## src/rtl/pulse_cmd_pkg.sv

```systemverilog
`default_nettype none
// ============================================================================
// Package  : pulse_cmd_pkg
// Shared pulse command word layout and opcodes (pulse_cmd_queue, pulse_gen).
// Revision : 1.0
// ============================================================================
package pulse_cmd_pkg;

  localparam int WORD_W = 32;
  localparam int BYTE_W = 8;

  typedef enum logic [7:0] {
    CMD_RESET_CLOCK = 8'd0,
    CMD_SEND_PULSE  = 8'd1,
    CMD_SET_PERIOD  = 8'd2
  } cmd_e;

  localparam int COMMAND_MSB = 31;
  localparam int COMMAND_LSB = 24;
  localparam int COARSE_MSB  = 23;
  localparam int COARSE_LSB  = 8;
  localparam int FINE_MSB    = 7;
  localparam int FINE_LSB    = 0;
  localparam int PERIOD_MSB  = 23;
  localparam int PERIOD_LSB  = 0;

endpackage
`default_nettype wire

```

## src/rtl/sync_fifo_fwft.sv

```systemverilog
`default_nettype none
// ============================================================================
// Module   : sync_fifo_fwft
// First-word-fall-through FIFO, ADDR_W+1 bit wrapping pointers.
// Revision : 1.0
// ============================================================================
module sync_fifo_fwft #(
  parameter int WIDTH  = 32,
  parameter int ADDR_W = 4
) (
  input  logic              clk,
  input  logic              rst,
  input  logic              clr,
  input  logic              wr_en,
  input  logic [WIDTH-1:0]  wr_data,
  input  logic              rd_en,
  output logic [WIDTH-1:0]  rd_data,
  output logic              empty,
  output logic              full,
  output logic [ADDR_W:0]   level
);

  localparam int DEPTH = 1 << ADDR_W;
  localparam logic [ADDR_W:0] c_full_level = {1'b1, {ADDR_W{1'b0}}};

  logic [WIDTH-1:0] r_mem [DEPTH];
  logic [ADDR_W:0]  r_wr_ptr;
  logic [ADDR_W:0]  r_rd_ptr;
  logic             w_rd_fire;

  assign level     = r_wr_ptr - r_rd_ptr;
  assign empty     = (r_wr_ptr == r_rd_ptr);
  assign full      = (level == c_full_level);
  assign rd_data   = r_mem[r_rd_ptr[ADDR_W-1:0]];
  assign w_rd_fire = rd_en && !empty;

  always_ff @(posedge clk or negedge rst) begin
    if (!rst) begin
      r_wr_ptr <= '0;
      r_rd_ptr <= '0;
    end else if (clr) begin
      r_wr_ptr <= '0;
      r_rd_ptr <= '0;
    end else begin
      if (wr_en)     r_wr_ptr <= r_wr_ptr + 1'b1;
      if (w_rd_fire) r_rd_ptr <= r_rd_ptr + 1'b1;
    end
  end

  // When full, a write alongside a pop lands in the slot being vacated.
  always_ff @(posedge clk) begin
    if (wr_en && !clr) r_mem[r_wr_ptr[ADDR_W-1:0]] <= wr_data;
  end

endmodule
`default_nettype wire

```

## src/rtl/pulse_cmd_queue.sv

```systemverilog
`default_nettype none
// ============================================================================
// Module   : pulse_cmd_queue
// Packs host bytes MSB-first into 32-bit pulse commands queued for pulse_gen.
// Revision : 1.0
// ============================================================================
module pulse_cmd_queue
  import pulse_cmd_pkg::*;
#(
  parameter int ADDR_W      = 4,
  parameter int TIMEOUT_CYC = 1000000
) (
  input  logic              clk,
  input  logic              rst,
  input  logic [7:0]        in_data,
  input  logic              in_valid,
  input  logic              flush,
  input  logic              err_clr,
  output logic              fifo_empty,
  output logic [31:0]       fifo_data,
  input  logic              fifo_read,
  output logic [ADDR_W:0]   level,
  output logic              overflow,
  output logic              frame_err
);

  localparam int c_cnt_w = $clog2(TIMEOUT_CYC + 1);
  localparam logic [c_cnt_w-1:0] c_cnt_last = c_cnt_w'(TIMEOUT_CYC - 1);

  logic [1:0]         r_byte_idx;
  logic [BYTE_W-1:0]  r_lane0;
  logic [BYTE_W-1:0]  r_lane1;
  logic [BYTE_W-1:0]  r_lane2;
  logic [c_cnt_w-1:0] r_idle_cnt;
  logic               r_overflow;
  logic               r_frame_err;

  logic               w_byte;
  logic               w_last_byte;
  logic               w_pop;
  logic               w_full;
  logic               w_accept;
  logic               w_wr_en;
  logic               w_drop;
  logic               w_timeout;
  logic [WORD_W-1:0]  w_word;

  assign w_byte      = in_valid && !flush;
  assign w_last_byte = w_byte && (r_byte_idx == 2'd3);
  assign w_pop       = fifo_read && !fifo_empty && !flush;
  assign w_accept    = !w_full || w_pop;
  assign w_wr_en     = w_last_byte && w_accept;
  assign w_drop      = w_last_byte && !w_accept;
  assign w_word      = {r_lane0, r_lane1, r_lane2, in_data};
  // The in_valid term keeps a byte landing on the deadline from being discarded.
  assign w_timeout   = !flush && !in_valid && (r_byte_idx != 2'd0) &&
                       (r_idle_cnt == c_cnt_last);

  always_ff @(posedge clk or negedge rst) begin
    if (!rst) begin
      r_byte_idx <= 2'd0;
      r_idle_cnt <= '0;
    end else if (flush || w_timeout) begin
      r_byte_idx <= 2'd0;
      r_idle_cnt <= '0;
    end else if (in_valid) begin
      r_byte_idx <= r_byte_idx + 2'd1;
      r_idle_cnt <= '0;
    end else if (r_byte_idx == 2'd0) begin
      r_idle_cnt <= '0;
    end else begin
      r_idle_cnt <= r_idle_cnt + 1'b1;
    end
  end

  always_ff @(posedge clk) begin
    if (w_byte) begin
      case (r_byte_idx)
        2'd0:    r_lane0 <= in_data;
        2'd1:    r_lane1 <= in_data;
        2'd2:    r_lane2 <= in_data;
        default: ;
      endcase
    end
  end

  always_ff @(posedge clk or negedge rst) begin
    if (!rst) begin
      r_overflow  <= 1'b0;
      r_frame_err <= 1'b0;
    end else begin
      if (w_drop)       r_overflow <= 1'b1;
      else if (err_clr) r_overflow <= 1'b0;
      if (w_timeout)    r_frame_err <= 1'b1;
      else if (err_clr) r_frame_err <= 1'b0;
    end
  end

  assign overflow  = r_overflow;
  assign frame_err = r_frame_err;

  sync_fifo_fwft #(
    .WIDTH  (WORD_W),
    .ADDR_W (ADDR_W)
  ) u_fifo (
    .clk     (clk),
    .rst     (rst),
    .clr     (flush),
    .wr_en   (w_wr_en),
    .wr_data (w_word),
    .rd_en   (w_pop),
    .rd_data (fifo_data),
    .empty   (fifo_empty),
    .full    (w_full),
    .level   (level)
  );

endmodule
`default_nettype wire

```

## config.mk

```make
export PLATFORM = ihp-sg13g2
export DESIGN_NAME = pulse_cmd_queue
export DESIGN_NICKNAME = d
export VERILOG_FILES = /design/src/rtl/pulse_cmd_pkg.sv /design/src/rtl/sync_fifo_fwft.sv /design/src/rtl/pulse_cmd_queue.sv
export SDC_FILE = /design/constraint.sdc
export NUM_CORES = 1
export LEC_CHECK = 0
export BUFFER_PORTS_ARGS = -buffer_cell sg13g2_buf_4
export CORE_UTILIZATION = 60
export DETAILED_ROUTE_END_ITERATION = 10
export PLACE_DENSITY_LB_ADDON = 0.3
export SLEW_MARGIN = 20
export SYNTH_ARGS = -nofsm -noshare
export SYNTH_HDL_FRONTEND = slang
export SYNTH_SLANG_ARGS = --single-unit
export TNS_END_PERCENT = 20
```

## constraint.sdc

```tcl
create_clock -name clk -period 1.9 [get_ports clk]
set_input_delay 0 -clock clk [delete_from_list [all_inputs] [get_ports clk]]
set_output_delay 0 -clock clk [all_outputs]
set_load 0.05 [all_outputs]
```

Word level (Yosys, flattened, before mapping). Memory sizes are Yosys's and may differ from the RTL's. Cells that the tools add are included.

Flip-flop bits (word level): 58. Latch bits: 0. Bits in writable memories: 512. Memory bits (read-only): 0. Input bits: 14. Output and inout port bits: 40. Logic and storage cells: 63. Memories: 1.

Add/sub/neg operators: 5. Multiply operators: 0. Div/mod/pow operators: 0. Magnitude comparators: 0. Equality and inequality tests: 6. Shifts and indexed selects: 0. Muxes and demuxes: 14. Bitwise gates (word level): 0. Reduce and logical (&&, ||, !) cells: 28.

Memories: u_fifo.r_mem (words 16, bits a word 32, read ports 1, clocked after Yosys merged registers in 0, wr ports 1, RTL line sync_fifo_fwft.sv:26) `logic [WIDTH-1:0] r_mem [DEPTH];`.

Operator list (number): $mux W20 (3); $add A20 B1 Y20 const B (1); $eq A20 B20 Y1 const B (1); $mux W5 (4); $reduce_bool A2 Y1 (6); $logic_and A1 B1 Y1 (11); $add A5 B1 Y5 const B (2); $reduce_and A2 Y1 (3); $eq A5 B5 Y1 (1); $eq A5 B5 Y1 const B (1); $logic_not A1 Y1 (5); $mux W1 (5); $sub A5 B5 Y5 (1); $eq A2 B2 Y1 const B (2); $mux W2 (2); $add A2 B1 Y2 const B (1); $eq A2 B1 Y1 const B (1); $logic_not A2 Y1 (1); $logic_or A1 B1 Y1 (2).

Longest topological paths before layout. Gate-level depths: netlist of run 1.

Depth after elaboration: 9. Mapped depth: 12. Depth with buffers taken out: 7.

By module. From an unflattened synthesis of run 1, not the netlist that was laid out.

Cells, all modules: 1690. Area, all modules: 48555.2 um^2.

Modules (own cells, without submodules): sync_fifo_fwft (instances 1, cells each 1519, area an instance 44752.2 um^2, sequential area each 25572.2 um^2); pulse_cmd_queue (instances 1, cells each 171, area an instance 3803.0 um^2, sequential area each 2351.5 um^2).

Worst setup path after synthesis of run 1. Ideal clock, no wire load.

Path type: reg2reg. Start: register u_fifo.r_wr_ptr[2]. End: memory u_fifo.r_mem[11][1]. Library setup time: 0.122 ns. Arrival: 1.322 ns. Data required time: 1.778 ns. Setup slack: 0.455 ns. Cell stages (with the launch flop): 13. Buffers on the path: 5. Period minus slack after synthesis: 1.445 ns. Path through: dfrbpq_1 buf_8 xnor2_1 nand4_1 buf_4 a21oi_2 nor2_2 and3_2 buf_8 nand3_1 buf_8 buf_16 mux2_1.

Longest elaborated chain between the ends: 9. Elaborated cells between the ends (all ways): 12. Classes of those cells: add/sub: 1; eq/ne: 2; mux: 2; reduce/logical: 7.

Ends and longest elaborated chain: start: declaration (RTL line sync_fifo_fwft.sv:27) `logic [ADDR_W:0] r_wr_ptr;`; start signal: assignment (RTL line sync_fifo_fwft.sv:45) `if (wr_en) r_wr_ptr <= r_wr_ptr + 1'b1;`; parallel branches: the longest is 9 deep, another holds $sub A5 B5 Y5; end: declaration (RTL line sync_fifo_fwft.sv:26).

Several ways; the timed one is not identified.

Worst setup path in the final report of run 1.
Start: register u_fifo.r_wr_ptr[4]. End: memory u_fifo.r_mem[10][25].

Longest elaborated chain between the ends: 9. Elaborated cells between the ends (all ways): 12. Classes of those cells: add/sub: 1; eq/ne: 2; mux: 2; reduce/logical: 7.

Ends and longest elaborated chain: parallel branches: the longest is 4 deep, another holds $sub A5 B5 Y5; $logic_or A1 B1 Y1 * (RTL line pulse_cmd_queue.sv:51) `assign w_accept = !w_full || w_pop;`; $logic_and A1 B1 Y1 * (RTL line pulse_cmd_queue.sv:52) `assign w_wr_en = w_last_byte && w_accept;`; $logic_and A1 B1 Y1 * (RTL line sync_fifo_fwft.sv:52) `if (wr_en && !clr) r_mem[r_wr_ptr[ADDR_W-1:0]] <= wr_data;`; $mux W1 * (RTL line sync_fifo_fwft.sv:52); $mux W1 (implied by the code) * (RTL line sync_fifo_fwft.sv:52).

Mark *: on every way between the ends.

==> results.rst, run 1 <==
.. list-table::
   :header-rows: 1

   * - Metric
     - Value
   * - Status
     - finished with violations
   * - Weighted congestion reported at the end of routability-driven placement
     - 0.4571
   * - Violated checks
     - max-fanout violations
   * - WL final
     - 85630 um
   * - Total of fill cells in the finished design
     - 2980
   * - Critical Path Slowest Stage Cell
     - buf_2
   * - Number of clock buffers inserted by TritonCTS
     - between 80 and 90
   * - Post-layout worst setup margin
     - 117.6 ps
   * - Detailed-router iteration count before antenna repair
     - 4
   * - Post-synth top flop
     - dfrbpq_1
   * - Final cell count without fillers
     - between 2000 and 2500
   * - Biggest fanout along the worst timing path
     - 8
   * - RSZ-0062 raised after global routing
     - yes
   * - Cells along the critical path
     - xor2_1, nand4_1, a21oi_2, nor2_2, and3_2, and2_2, buf_2, mux2_1
   * - Cells after synthesis
     - 1719
   * - CTS H-Tree Depth
     - 4
   * - Number of library cell types mapped by synthesis
     - 37
   * - Overall power consumption
     - 0.03002 W
   * - Final setup violating endpoints
     - 0
   * - Total power per unit cell area
     - 522.1 mW/mm^2
   * - Initial standard-cell utilization of the core
     - 60.86%
   * - Count of yosys warnings during synthesis
     - 1
   * - Drt drc
     - 0
   * - Cell taking the most area after synthesis
     - dfrbpq_1
   * - Antenna viol nets, final
     - 0
   * - Worst slew margin relative to its limit
     - between 60 and 70%
   * - Maximum root-to-sink buffer count
     - 3
   * - Pin count of the biggest net entering global routing
     - 17
   * - CTS tree
     - built
   * - CTS clock-pin slew for the worst setup and hold paths
     - 20 ps
   * - Crit path buffers/inverters
     - 1
   * - Standard cell core area
     - slightly below 0.08 mm^2
   * - Final-stage net count
     - 2473
   * - Top post-synthesis cells by area
     - dfrbpq_1 (58%), mux2_1 (21%), mux4_1 (11%), buf_1 (1.7%), buf_8 (1.1%)
   * - CP Launch Type
     - flop
   * - Worst IR Drop VDD
     - 9.108 mV
   * - Biggest cell delay along the critical path
     - approximately 230 ps
   * - Arrival time of data at the critical path endpoint
     - 1980 ps
   * - Worst endpoint required time
     - 2100 ps
   * - Metal3 Wirelength
     - around 36000 um
   * - Std-Cell Rows
     - 74
   * - Clock Sinks
     - 570
   * - Length of routed Metal4 wiring
     - approximately 1500 um
   * - Peak Freq
     - ~560 MHz
   * - Flops & latches, synth
     - 570
   * - Post-synth top area share
     - ~58%
   * - Max Cap Viol
     - 0
   * - Static Leakage
     - between 1500 and 2000 nW
   * - Total vias in the final route
     - 15330
   * - Area occupied by registers
     - ~0.028 mm^2
   * - Number of vias per cell
     - around 6.2
   * - Dominant cell by count in the synthesized netlist
     - dfrbpq_1
   * - Root buffer cell
     - buf_16
   * - Metal2 WL
     - 47860 um
   * - Total count of hold-check failures in the final report
     - 0
   * - Final-report max-slew violation count
     - 0
   * - Insertion delay of the later-clocked pin in the worst-skew pair
     - 320 ps
   * - DR WL/cell
     - between 30 and 40 um
   * - P&R area growth vs syn
     - 19.24%
   * - Wire length of the first global-routing pass
     - roughly 130000 um
   * - Placed cell count
     - roughly 2300
   * - Number of tap instances
     - 0
   * - Post-layout minimum cycle time
     - 1782 ps
   * - Final period util
     - a little over nine tenths
   * - Critical path capture point type
     - flop
   * - CP top delay family
     - simple AND/OR/NAND/NOR gates
   * - Share of post-route cells with drive strength above 1
     - 11.35%
   * - Die area
     - between 0.1 and 0.15 mm^2
   * - Transition time of the tightest slew-check pin
     - 864.2 ps
   * - Congestion Overflow GR
     - 0
   * - Via count of the first global-routing pass
     - 16580
   * - Die H
     - 318.5 um
   * - Aggregate global-route resource usage
     - 10.98%
   * - Number of max-fanout violations in the final report
     - 1
   * - Sequential area share after synthesis
     - slightly below 60%
   * - DPL Wire Length
     - 61270 um
   * - Horizontal extent of the die
     - 318.5 um
   * - Count of boundary I/O pins
     - 54
   * - # port buffers
     - 53
   * - Violation count after the first detailed-routing iteration
     - 694
   * - Pre-CTS worst setup slack
     - 32.34 ps
   * - Mapped Avg Cell Area
     - around 28 um^2
   * - Critical path type
     - flop to flop
   * - Area of the multi-input gates
     - around 0.018 mm^2
   * - Cell types with the highest counts after synthesis
     - dfrbpq_1 (570), mux2_1 (567), mux4_1 (137)
   * - Antenna diode count
     - 0
   * - Mapped cell area
     - about 0.048 mm^2
   * - Setup clock skew after layout
     - 6.204 ps
   * - Hold WC Path Type
     - primary input to asynchronous set/reset pin
   * - Number of antenna violations at the first check in global routing
     - 0
## cells by family (layout without fill, tap and decap cells)
kind of cell,after synthesis,in the layout,synth area share [%]
compound gates,52,52,1.158
flops,570,570,57.92
other cells,1,536,0.01505
mux,704,704,32.16
xor+xnor,34,34,1.024
buf+inv,214,426,5.016
simple gates,144,144,2.706
## worst register-to-register path, delay by kind of cell (launching register included)
kind / cells / stage delay (ps)
XOR/XNOR: 1 / 220
buffers and inverters: 1 / 230
flip-flops: 1 / 210
AO/OA/AOI/OAI: 1 / 180
AND/OR/NAND/NOR: 4 / 640
multiplexers: 1 / 180
## power by group
| part | internal [W] | switching [W] |
|---|---|---|
| logic | 0.00109 | 0.00113 |
| registers | 0.0165 | 0.000131 |
| clock network | 0.00748 | 0.00365 |
## flip-flops by register name (all words and copies together), names as in the netlist, 2 cells and up
register and cells:
r_byte_idx 2, r_idle_cnt 20, r_lane0 8, r_lane1 8, r_lane2 8, u_fifo.r_mem 512
u_fifo.r_rd_ptr 5, u_fifo.r_wr_ptr 5
## timing repair
item	CTS	global route
hold buffers	14	0
endpoints found under the hold margin	56	0
gates resized for setup	26	36
pin swaps	0	4
endpoints found under the setup margin	34	126
setup buffers	0	5
## layer usage
| metal | up-vias | share of wire (%) | global-route usage [%] |
|---|---|---|---|
| Metal5 | - | 0.056 | 0 |
| Metal2 | 7291 | 56 | 27.85 |
| Metal1 | 7796 | - | - |
| Metal3 | 238 | 42 | 17.00 |
| Metal4 | 2 | 1.8 | 0.1594 |
## path summary, 6_finish.rpt
check | to | from | depth (start not counted) | slack, ps
max | u_fifo.r_mem[10][25]$_DFFE_PP_ | u_fifo.r_wr_ptr[4]$_DFFE_PN0P_ | 8 | 120
min | r_idle_cnt[18]$_DFF_PN0_ | rst | 2 | 260
max reg2reg | u_fifo.r_mem[10][25]$_DFFE_PP_ | u_fifo.r_wr_ptr[4]$_DFFE_PN0P_ | 8 | 120
min reg2reg | overflow$_DFFE_PN0P_ | overflow$_DFFE_PN0P_ | 2 | 290
max in group asynchronous | r_byte_idx[0]$_DFFE_PN0P_ | rst | 3 | 1350
min in group clk | overflow$_DFFE_PN0P_ | err_clr | 5 | 270
## layout by cell type, fill, tap and decap left out, types with 3 or more instances in the layout
cell / instances
a21o_1: 5
a21oi_1: 13
a21oi_2: 5
a221oi_1: 8
a22oi_1: 8
and2_1: 3
and3_2: 3
buf_1: 142
buf_16: 98
buf_2: 68
buf_4: 85
buf_8: 7
dfrbpq_1: 570
dlygate4sd3_1: 14
inv_1: 12
mux2_1: 567
mux4_1: 137
nand2_1: 31
nand2b_1: 15
nand3_1: 13
nand3b_1: 3
nand4_1: 8
nor2_1: 36
nor2_2: 3
nor2b_1: 8
nor3_1: 6
nor4_2: 3
o21ai_1: 13
tiehi: 536
xnor2_1: 22
xor2_1: 12
## through the flow
step / TNS [ps] / utilization, % / hold slack [ps] / instance area (um^2)
3_5_place_dp: 0 / 66.38 / 218.8 / 52580
3_3_place_gp: 0 / 66.38 / 210.0 / 52580
6_report: 0 / 72.57 / 256.0 / 57490
2_1_floorplan: 0 / - / 97.01 / 52100
4_1_cts: 0 / 72.35 / 217.3 / 57320
5_1_grt: -4.824 / 72.57 / 215.6 / 57490
## final cells by class
type | count | share of cell area (%)
inverters | 12 | 0.1136
repair buffers | 316 | 5.697
tie cells | 536 | 6.767
flip-flops and latches | 570 | 48.57
clock buffers | 98 | 7.732
multi-input cells | 934 | 31.12
Power figures use the tool's default switching activity.
==> inputs of run 2 (changes only) <==
- PLACE_DENSITY_LB_ADDON: 0.3 -> 0.2
==> run 2 against run 1 <==
  * The flow still finishes with violations (max-fanout violations)
  * Sequential share of layout area barely moved
  * Routed wire length fell by 2.1%
  * Worst hold slack improved by 18 ps
  * Largest cell class unchanged
  * Largest power group unchanged
==> results.rst, run 2 (synthesized netlist as in run 1, its figures left out) <==
.. list-table::
   :header-rows: 1

   * - Metric
     - Value
   * - Status
     - finished with violations
   * - Violated checks
     - max-fanout violations
   * - Cells along the critical path
     - buf_2, buf_4, buf_4, mux4_1, mux4_1, buf_4
   * - Worst slew margin relative to its limit
     - 64.01% (-1.5 points)
   * - Critical Path Slowest Stage Cell
     - mux4_1
   * - Startpoint of the most critical setup path
     - u_fifo.r_rd_ptr[1]$_DFFE_PN0P_
   * - Total power per unit cell area
     - 521.5 mW/mm^2 (-0.12%)
   * - Final setup violating endpoints
     - 0 (unchanged)
   * - # port buffers
     - 53 (unchanged)
   * - Commonest non-fill, non-tap cell in the layout
     - dfrbpq_1
   * - Antenna viol nets, final
     - 0 (unchanged)
   * - Total vias in the final route
     - 15040 (-1.9%)
   * - Clock Sinks
     - 570 (unchanged)
   * - Share of post-route cells with drive strength above 1
     - 11.01% (-0.35 points)
   * - Net switching power
     - 0.004887 W (-0.44%)
   * - Post-CTS setup repair buffer count
     - 0 (unchanged)
   * - Hold WC Path Type
     - primary input to asynchronous set/reset pin
   * - Critical path capture point type
     - output pin
   * - Max Cap Viol
     - 0 (unchanged)
   * - Most numerous cell on the critical path
     - buf_4
   * - P&R area growth vs syn
     - 19.28% (about the same)
   * - Static Leakage
     - 1801 nW (-0.76%)
   * - Maximum root-to-sink buffer count
     - 3 (unchanged)
   * - Worst setup path endpoint
     - fifo_data[25]
   * - DR WL/cell
     - 34.05 um (-2.0%)
   * - WL final
     - 83820 um (-2.1%)
   * - Worst IR Drop VDD
     - 21.45 mV (+140%)
   * - Sequential power share
     - 55.5% (about the same)
   * - Length of routed Metal4 wiring
     - 1284 um (-14%)
   * - Worst flop-to-flop path endpoint
     - overflow$_DFFE_PN0P_
   * - Pin count of the biggest net entering global routing
     - 17 (unchanged)
   * - Peak Freq
     - 541.9 MHz (-3.4%)
   * - Detailed-router iteration count before antenna repair
     - 4 (unchanged)
   * - Die H
     - 318.5 um (unchanged)
   * - Metal3 Wirelength
     - 37340 um (+3.1%)
   * - Count of boundary I/O pins
     - 54 (unchanged)
   * - Sw Ratio
     - 16.30% (-0.057 points)
   * - RSZ-0062 raised after global routing
     - yes
   * - Setup TNS
     - 0 ps (unchanged)
   * - Number of clock buffers inserted by TritonCTS
     - 89 (unchanged)
   * - Number of vias per cell
     - 6.108 (-1.7%)
   * - Insertion delay of the later-clocked pin in the worst-skew pair
     - 320 ps (about the same)
   * - Worst endpoint required time
     - 1900 ps (-200 ps)
   * - Final period util
     - 97.13% (+3.3 points)
   * - Final-report max-slew violation count
     - 0 (unchanged)
   * - Arrival time of data at the critical path endpoint
     - 1850 ps (-130 ps)
   * - Clock power frac
     - 37.0% (about the same)
   * - Congestion Overflow GR
     - 0 (unchanged)
   * - Aggregate global-route resource usage
     - 10.76% (-0.22 points)
   * - CTS tree
     - built
   * - Biggest cell delay along the critical path
     - 310 ps (+80 ps)
   * - Via count of the first global-routing pass
     - 16530 (-0.31%)
   * - Transition time of the tightest slew-check pin
     - 902.3 ps (+38.14 ps)
   * - Finished Core Util
     - 72.60% (about the same)
   * - Critical path type
     - flop to output pin
   * - Standard cell core area
     - 0.07922 mm^2 (unchanged)
   * - Worst-case reg-to-reg path depth
     - 9 (+1)
   * - Setup clock skew after layout
     - 8.858 ps (+2.654 ps)
   * - Std-Cell Rows
     - 74 (unchanged)
   * - Die area
     - 0.1014 mm^2 (unchanged)
   * - Metal2 WL
     - 45190 um (-5.6%)
   * - Antenna diode count
     - 0 (unchanged)
   * - Startpoint of the worst-slack reg-to-reg timing path
     - u_fifo.r_wr_ptr[1]$_DFFE_PN0P_
   * - Max reg flops
     - 512 (unchanged)
   * - Number of tap instances
     - 0 (unchanged)
   * - CP Launch Type
     - flop
   * - Post-layout minimum cycle time
     - 1845 ps (+63.05 ps)
   * - Most frequent cells in the layout
     - dfrbpq_1 (570), mux2_1 (567), tiehi (536), buf_1 (145), mux4_1 (137)
   * - Violation count after the first detailed-routing iteration
     - 667 (-3.9%)
   * - Weighted congestion reported at the end of routability-driven placement
     - 0.4527 (-0.96%)
   * - Wire length of the first global-routing pass
     - 127300 um (-1.5%)
   * - Root buffer cell
     - buf_16
   * - CTS clock-pin slew for the worst setup and hold paths
     - 20 ps (about the same)
   * - Number of max-fanout violations in the final report
     - 1 (unchanged)
   * - Internal reg-to-reg setup slack
     - 100 ps (-20 ps)
   * - Drt drc
     - 0 (unchanged)
   * - Number of antenna violations at the first check in global routing
     - 0 (unchanged)
   * - Cell internal power dissipation
     - 0.02510 W (about the same)
   * - Biggest fanout along the worst timing path
     - 8 (unchanged)
   * - DPL Wire Length
     - 60750 um (-0.84%)
   * - CTS H-Tree Depth
     - 4 (unchanged)
   * - Horizontal extent of the die
     - 318.5 um (unchanged)
   * - Combinational cell fraction of total power
     - 7.4% (about the same)
   * - Total count of hold-check failures in the final report
     - 0 (unchanged)
   * - Total of fill cells in the finished design
     - 3046 (+2.2%)
   * - Final-stage net count
     - 2469 (-0.16%)
   * - Initial standard-cell utilization of the core
     - 60.86% (unchanged)
run 2: metal layers:
| layer | vias up | global-route usage [%] | share of wire (%) |
|---|---|---|---|
| Metal3 | 173 | 17.36 | 45 |
| Metal4 | 0 | 0.1258 | 1.5 |
| Metal2 | 7084 | 26.43 | 54 |
| Metal5 | - | 0 | 0 |
| Metal1 | 7780 | - | - |
run 2: power groups by stage:
stage                     registers [W]  logic [W]  clock network [W]
final                            0.0167    0.00223             0.0111
after global routing             0.0167    0.00237             0.0116
after CTS                        0.0167    0.00219             0.0111
after detailed placement         0.0168    0.00216                  0
after global placement           0.0168    0.00213                  0
after floorplan                  0.0167    0.00171                  0
run 2: what timing repair did:
action	in CTS	in global routing
resized for setup	35	26
pin swaps	1	4
setup endpoints to repair	30	52
hold buffers	14	0
hold endpoints to repair	59	0
run 2: area by class of cell:
type                    instances  area, um^2  share of cell area, %
flip-flops and latches        570       27920                  48.56
multi-input cells             934       17890                  31.10
clock buffers                  98        4445                  7.730
tie cells                     536        3890                  6.764
repair buffers                312        3297                  5.733
inverters                      12       65.32                 0.1136
run 2: worst min-delay path by stage:
stage / end / slack [ps] / depth (start not counted)
after floorplan: frame_err$_DFFE_PN0P_ / 100 / 0
after global placement: r_idle_cnt[19]$_DFF_PN0_ / 200 / 1
after detailed placement: r_idle_cnt[19]$_DFF_PN0_ / 210 / 1
after CTS: r_idle_cnt[19]$_DFF_PN0_ / 180 / 2
after global routing: r_idle_cnt[18]$_DFF_PN0_ / 220 / 2
final: r_idle_cnt[18]$_DFF_PN0_ / 270 / 2
run 2: critical path, delay by kind of cell, from the launching register on:
kind,cells,cell delay (ps)
mux,2,560
flops,1,240
buf+inv,4,720
run 2: through the flow:
stage / setup slack, ps / total power (W) / instances / hold WS [ps] / instance area (um^2)
2_1_floorplan: 455.4 / 0.01840 / 2254 / 97.01 / 52100
3_3_place_gp: -30.00 / 0.01891 / 2350 / 202.9 / 52600
3_5_place_dp: -16.14 / 0.01894 / 2350 / 205.2 / 52600
4_1_cts: -49.79 / 0.02999 / 2462 / 176.7 / 57380
5_1_grt: -69.29 / 0.03062 / 2462 / 223.0 / 57510
6_report: 54.53 / 0.02999 / 2462 / 273.9 / 57510
==> inputs of run 3 (changes only) <==
- CTS_BUF_LIST: default -> sg13g2_buf_2
==> run 3 against run 2 <==
  * The flow finishes with violations (max-fanout violations, negative setup slack)
  * First-iteration DRC count grew 9.0%
  * Critical path depth grew 5
  * Non-clock buffer count is 77 higher
  * Highest routed layer is now Metal5
  * Count of clock-buffer cells in the layout increased by 87
  * Setup slack got worse by 61 ps
==> results.rst, run 3 (synthesized netlist as in run 1, its figures left out) <==
.. list-table::
   :header-rows: 1

   * - Metric
     - Value
   * - Post-layout worst setup margin
     - -6.950 ps (-61.48 ps)
   * - Congestion Overflow GR
     - 0 (unchanged)
   * - Maximum root-to-sink buffer count
     - 4 (+1)
   * - Max Cap Viol
     - 0 (unchanged)
   * - Share of post-route cells with drive strength above 1
     - 15.73% (+4.7 points)
   * - Clock power frac
     - 20.9% (-16 points)
   * - Horizontal extent of the die
     - 318.5 um (unchanged)
   * - CTS H-Tree Depth
     - 5 (+1)
   * - Total vias in the final route
     - 15890 (+5.6%)
   * - Via count of the first global-routing pass
     - 17100 (+3.4%)
   * - Status
     - finished with violations
   * - Count of boundary I/O pins
     - 54 (unchanged)
   * - Combinational cell fraction of total power
     - 10.9% (+3.5 points)
   * - Static Leakage
     - 1779 nW (-1.2%)
   * - Arrival time of data at the critical path endpoint
     - 1910 ps (+60 ps)
   * - Root buffer cell
     - buf_2
   * - Drt drc
     - 0 (unchanged)
   * - Total power per unit cell area
     - 422.5 mW/mm^2 (-19%)
   * - Metal3 Wirelength
     - 38940 um (+4.3%)
   * - Violation count after the first detailed-routing iteration
     - 727 (+9.0%)
   * - Pin count of the biggest net entering global routing
     - 17 (unchanged)
   * - RSZ-0062 raised after global routing
     - yes
   * - Weighted congestion reported at the end of routability-driven placement
     - 0.4527 (unchanged)
   * - Die H
     - 318.5 um (unchanged)
   * - Final setup violating endpoints
     - 1 (+1)
   * - Net switching power
     - 0.004383 W (-10%)
   * - Detailed-router iteration count before antenna repair
     - 5 (+1)
   * - CTS clock-pin slew for the worst setup and hold paths
     - 60 ps (+40 ps)
   * - Violated checks
     - max-fanout violations, negative setup slack
   * - Worst IR Drop VDD
     - 15.75 mV (-27%)
   * - Insertion delay of the later-clocked pin in the worst-skew pair
     - 690 ps (+370 ps)
   * - Hold WC Path Type
     - primary input to flop
   * - Die area
     - 0.1014 mm^2 (unchanged)
   * - Most frequent cells in the layout
     - mux2_1 (567), dfrbpq_1 (565), tiehi (536), buf_2 (241), buf_1 (163)
   * - CP Launch Type
     - flop
   * - Finished Core Util
     - 72.35% (-0.25 points)
   * - Commonest non-fill, non-tap cell in the layout
     - mux2_1
   * - Transition time of the tightest slew-check pin
     - 900.4 ps (-1.915 ps)
   * - Standard cell core area
     - 0.07922 mm^2 (unchanged)
   * - WL final
     - 87550 um (+4.5%)
   * - Worst slew margin relative to its limit
     - 64.09% (+0.076 points)
   * - Number of clock buffers inserted by TritonCTS
     - 181 (+100%)
   * - Overall power consumption
     - 0.02421 W (-19%)
   * - Cell internal power dissipation
     - 0.01983 W (-21%)
   * - Worst endpoint required time
     - 1900 ps (about the same)
   * - Final-stage net count
     - 2638 (+6.8%)
   * - Number of max-fanout violations in the final report
     - 1 (unchanged)
   * - Sequential power share
     - 68.2% (+13 points)
   * - Total count of hold-check failures in the final report
     - 0 (unchanged)
   * - Sw Ratio
     - 18.10% (+1.8 points)
   * - DPL Wire Length
     - 60750 um (unchanged)
   * - Number of vias per cell
     - 5.907 (-3.3%)
   * - Peak Freq
     - 524.4 MHz (-3.2%)
   * - Initial standard-cell utilization of the core
     - 60.86% (unchanged)
   * - Length of routed Metal4 wiring
     - 1711 um (+33%)
   * - Final period util
     - 100.4% (+3.2 points)
   * - Final-report max-slew violation count
     - 0 (unchanged)
   * - Max reg flops
     - 512 (unchanged)
   * - P&R area growth vs syn
     - 18.87%
   * - DR WL/cell
     - 32.56 um (-4.4%)
   * - Number of antenna violations at the first check in global routing
     - 3 (+3)
   * - Number of tap instances
     - 0 (unchanged)
   * - Std-Cell Rows
     - 74 (unchanged)
   * - Wire length of the first global-routing pass
     - 130600 um (+2.6%)
   * - Clock Sinks
     - 570 (unchanged)
   * - Critical path type
     - flop to output pin
   * - Critical path capture point type
     - output pin
   * - CTS tree
     - built
   * - Aggregate global-route resource usage
     - 11.13% (+0.37 points)
   * - Metal2 WL
     - 46840 um (+3.6%)
   * - Biggest fanout along the worst timing path
     - 7 (-1)
   * - Antenna diode count
     - 0 (unchanged)
   * - Post-layout minimum cycle time
     - 1907 ps (+61.48 ps)
   * - # port buffers
     - 53 (unchanged)
   * - Pre-CTS worst setup slack
     - -16.14 ps (unchanged)
   * - Max layer used
     - Metal5
   * - Antenna viol nets, final
     - 0 (unchanged)
   * - Setup clock skew after layout
     - 35.16 ps (+26.30 ps)
[run 3: cell count changes in the layout (fill, tap and decap cells not counted), moves of 6 or more]
cell	change
buf_2	+180
a21oi_1	-6
buf_4	-29
buf_16	-78
inv_1	+54
buf_8	+53
dlygate4sd3_1	+20
a21oi_2	+6
buf_1	+18
inv_2	+9
[run 3: power groups by stage]
stage               clock (W)  combinational, W  sequential (W)
CTS                   0.00502           0.00239          0.0165
detailed placement          0           0.00216          0.0168
finish                0.00506           0.00264          0.0165
global route          0.00562           0.00279          0.0165
floorplan                   0           0.00171          0.0167
global placement            0           0.00213          0.0168
[run 3: repair_timing]
action	in CTS	in global routing
setup endpoints to repair	35	105
pin swaps	9	16
hold buffers	30	4
gates resized for setup	158	69
endpoints found under the hold margin	226	29
cloned	0	0
setup buffers	13	47
[run 3: per-stage QoR]
| stage | TNS, ps | cell area, um^2 | std cells | hold slack [ps] |
|---|---|---|---|---|
| global route | -11860 | 57310 | 2689 | -0.2701 |
| floorplan | 0 | 52100 | 2254 | 97.01 |
| detailed placement | -16.14 | 52600 | 2350 | 205.2 |
| global placement | -30.00 | 52600 | 2350 | 202.9 |
| finish | -6.950 | 57310 | 2689 | 95.31 |
| CTS | -384.8 | 56150 | 2639 | 25.78 |
[run 3: area by class of cell]
type	instances	area [um^2]
clock inverters	63	355.6
flip-flops and latches	570	27930
tie cells	536	3890
repair buffers	389	5445
multi-input cells	934	17940
inverters	12	68.95
fillers	3122	21900
clock buffers	185	1678
[run 3: routing by layer]
metal | GRT usage, % | vias up
Metal5 | 0 | -
Metal4 | 0.1007 | 6
Metal3 | 17.92 | 260
Metal2 | 27.42 | 7477
Metal1 | - | 8142
[run 3: worst max-delay path, stage by stage, from the launching register on]
cell      delay, ps
dfrbpq_2        210
buf_8           100
buf_16           80
buf_16           70
buf_8            70
buf_8            60
mux2_1          150
a22oi_1         110
nand2_1         100
o21ai_1         120
a21oi_2          60
buf_8           110
[run 3: path summary, 6_finish.rpt]
path | cells past startpoint | startpoint | endpoint | slack, ps
worst max-delay path | 11 | u_fifo.r_rd_ptr[2]$_DFFE_PN0P_ | fifo_data[2] | -7
worst min-delay path | 4 | in_data[4] | u_fifo.r_mem[1][4]$_DFFE_PP_ | 100
worst max register to register | 11 | u_fifo.r_rd_ptr[1]$_DFFE_PN0P_ | u_fifo.r_mem[11][23]$_DFFE_PP_ | 0
worst min register to register | 1 | r_idle_cnt[0]$_DFF_PN0_ | r_idle_cnt[0]$_DFF_PN0_ | 320
max in group asynchronous | 6 | rst | r_byte_idx[1]$_DFFE_PN0P_ | 700
min in group asynchronous | 4 | rst | r_idle_cnt[3]$_DFF_PN0_ | 450
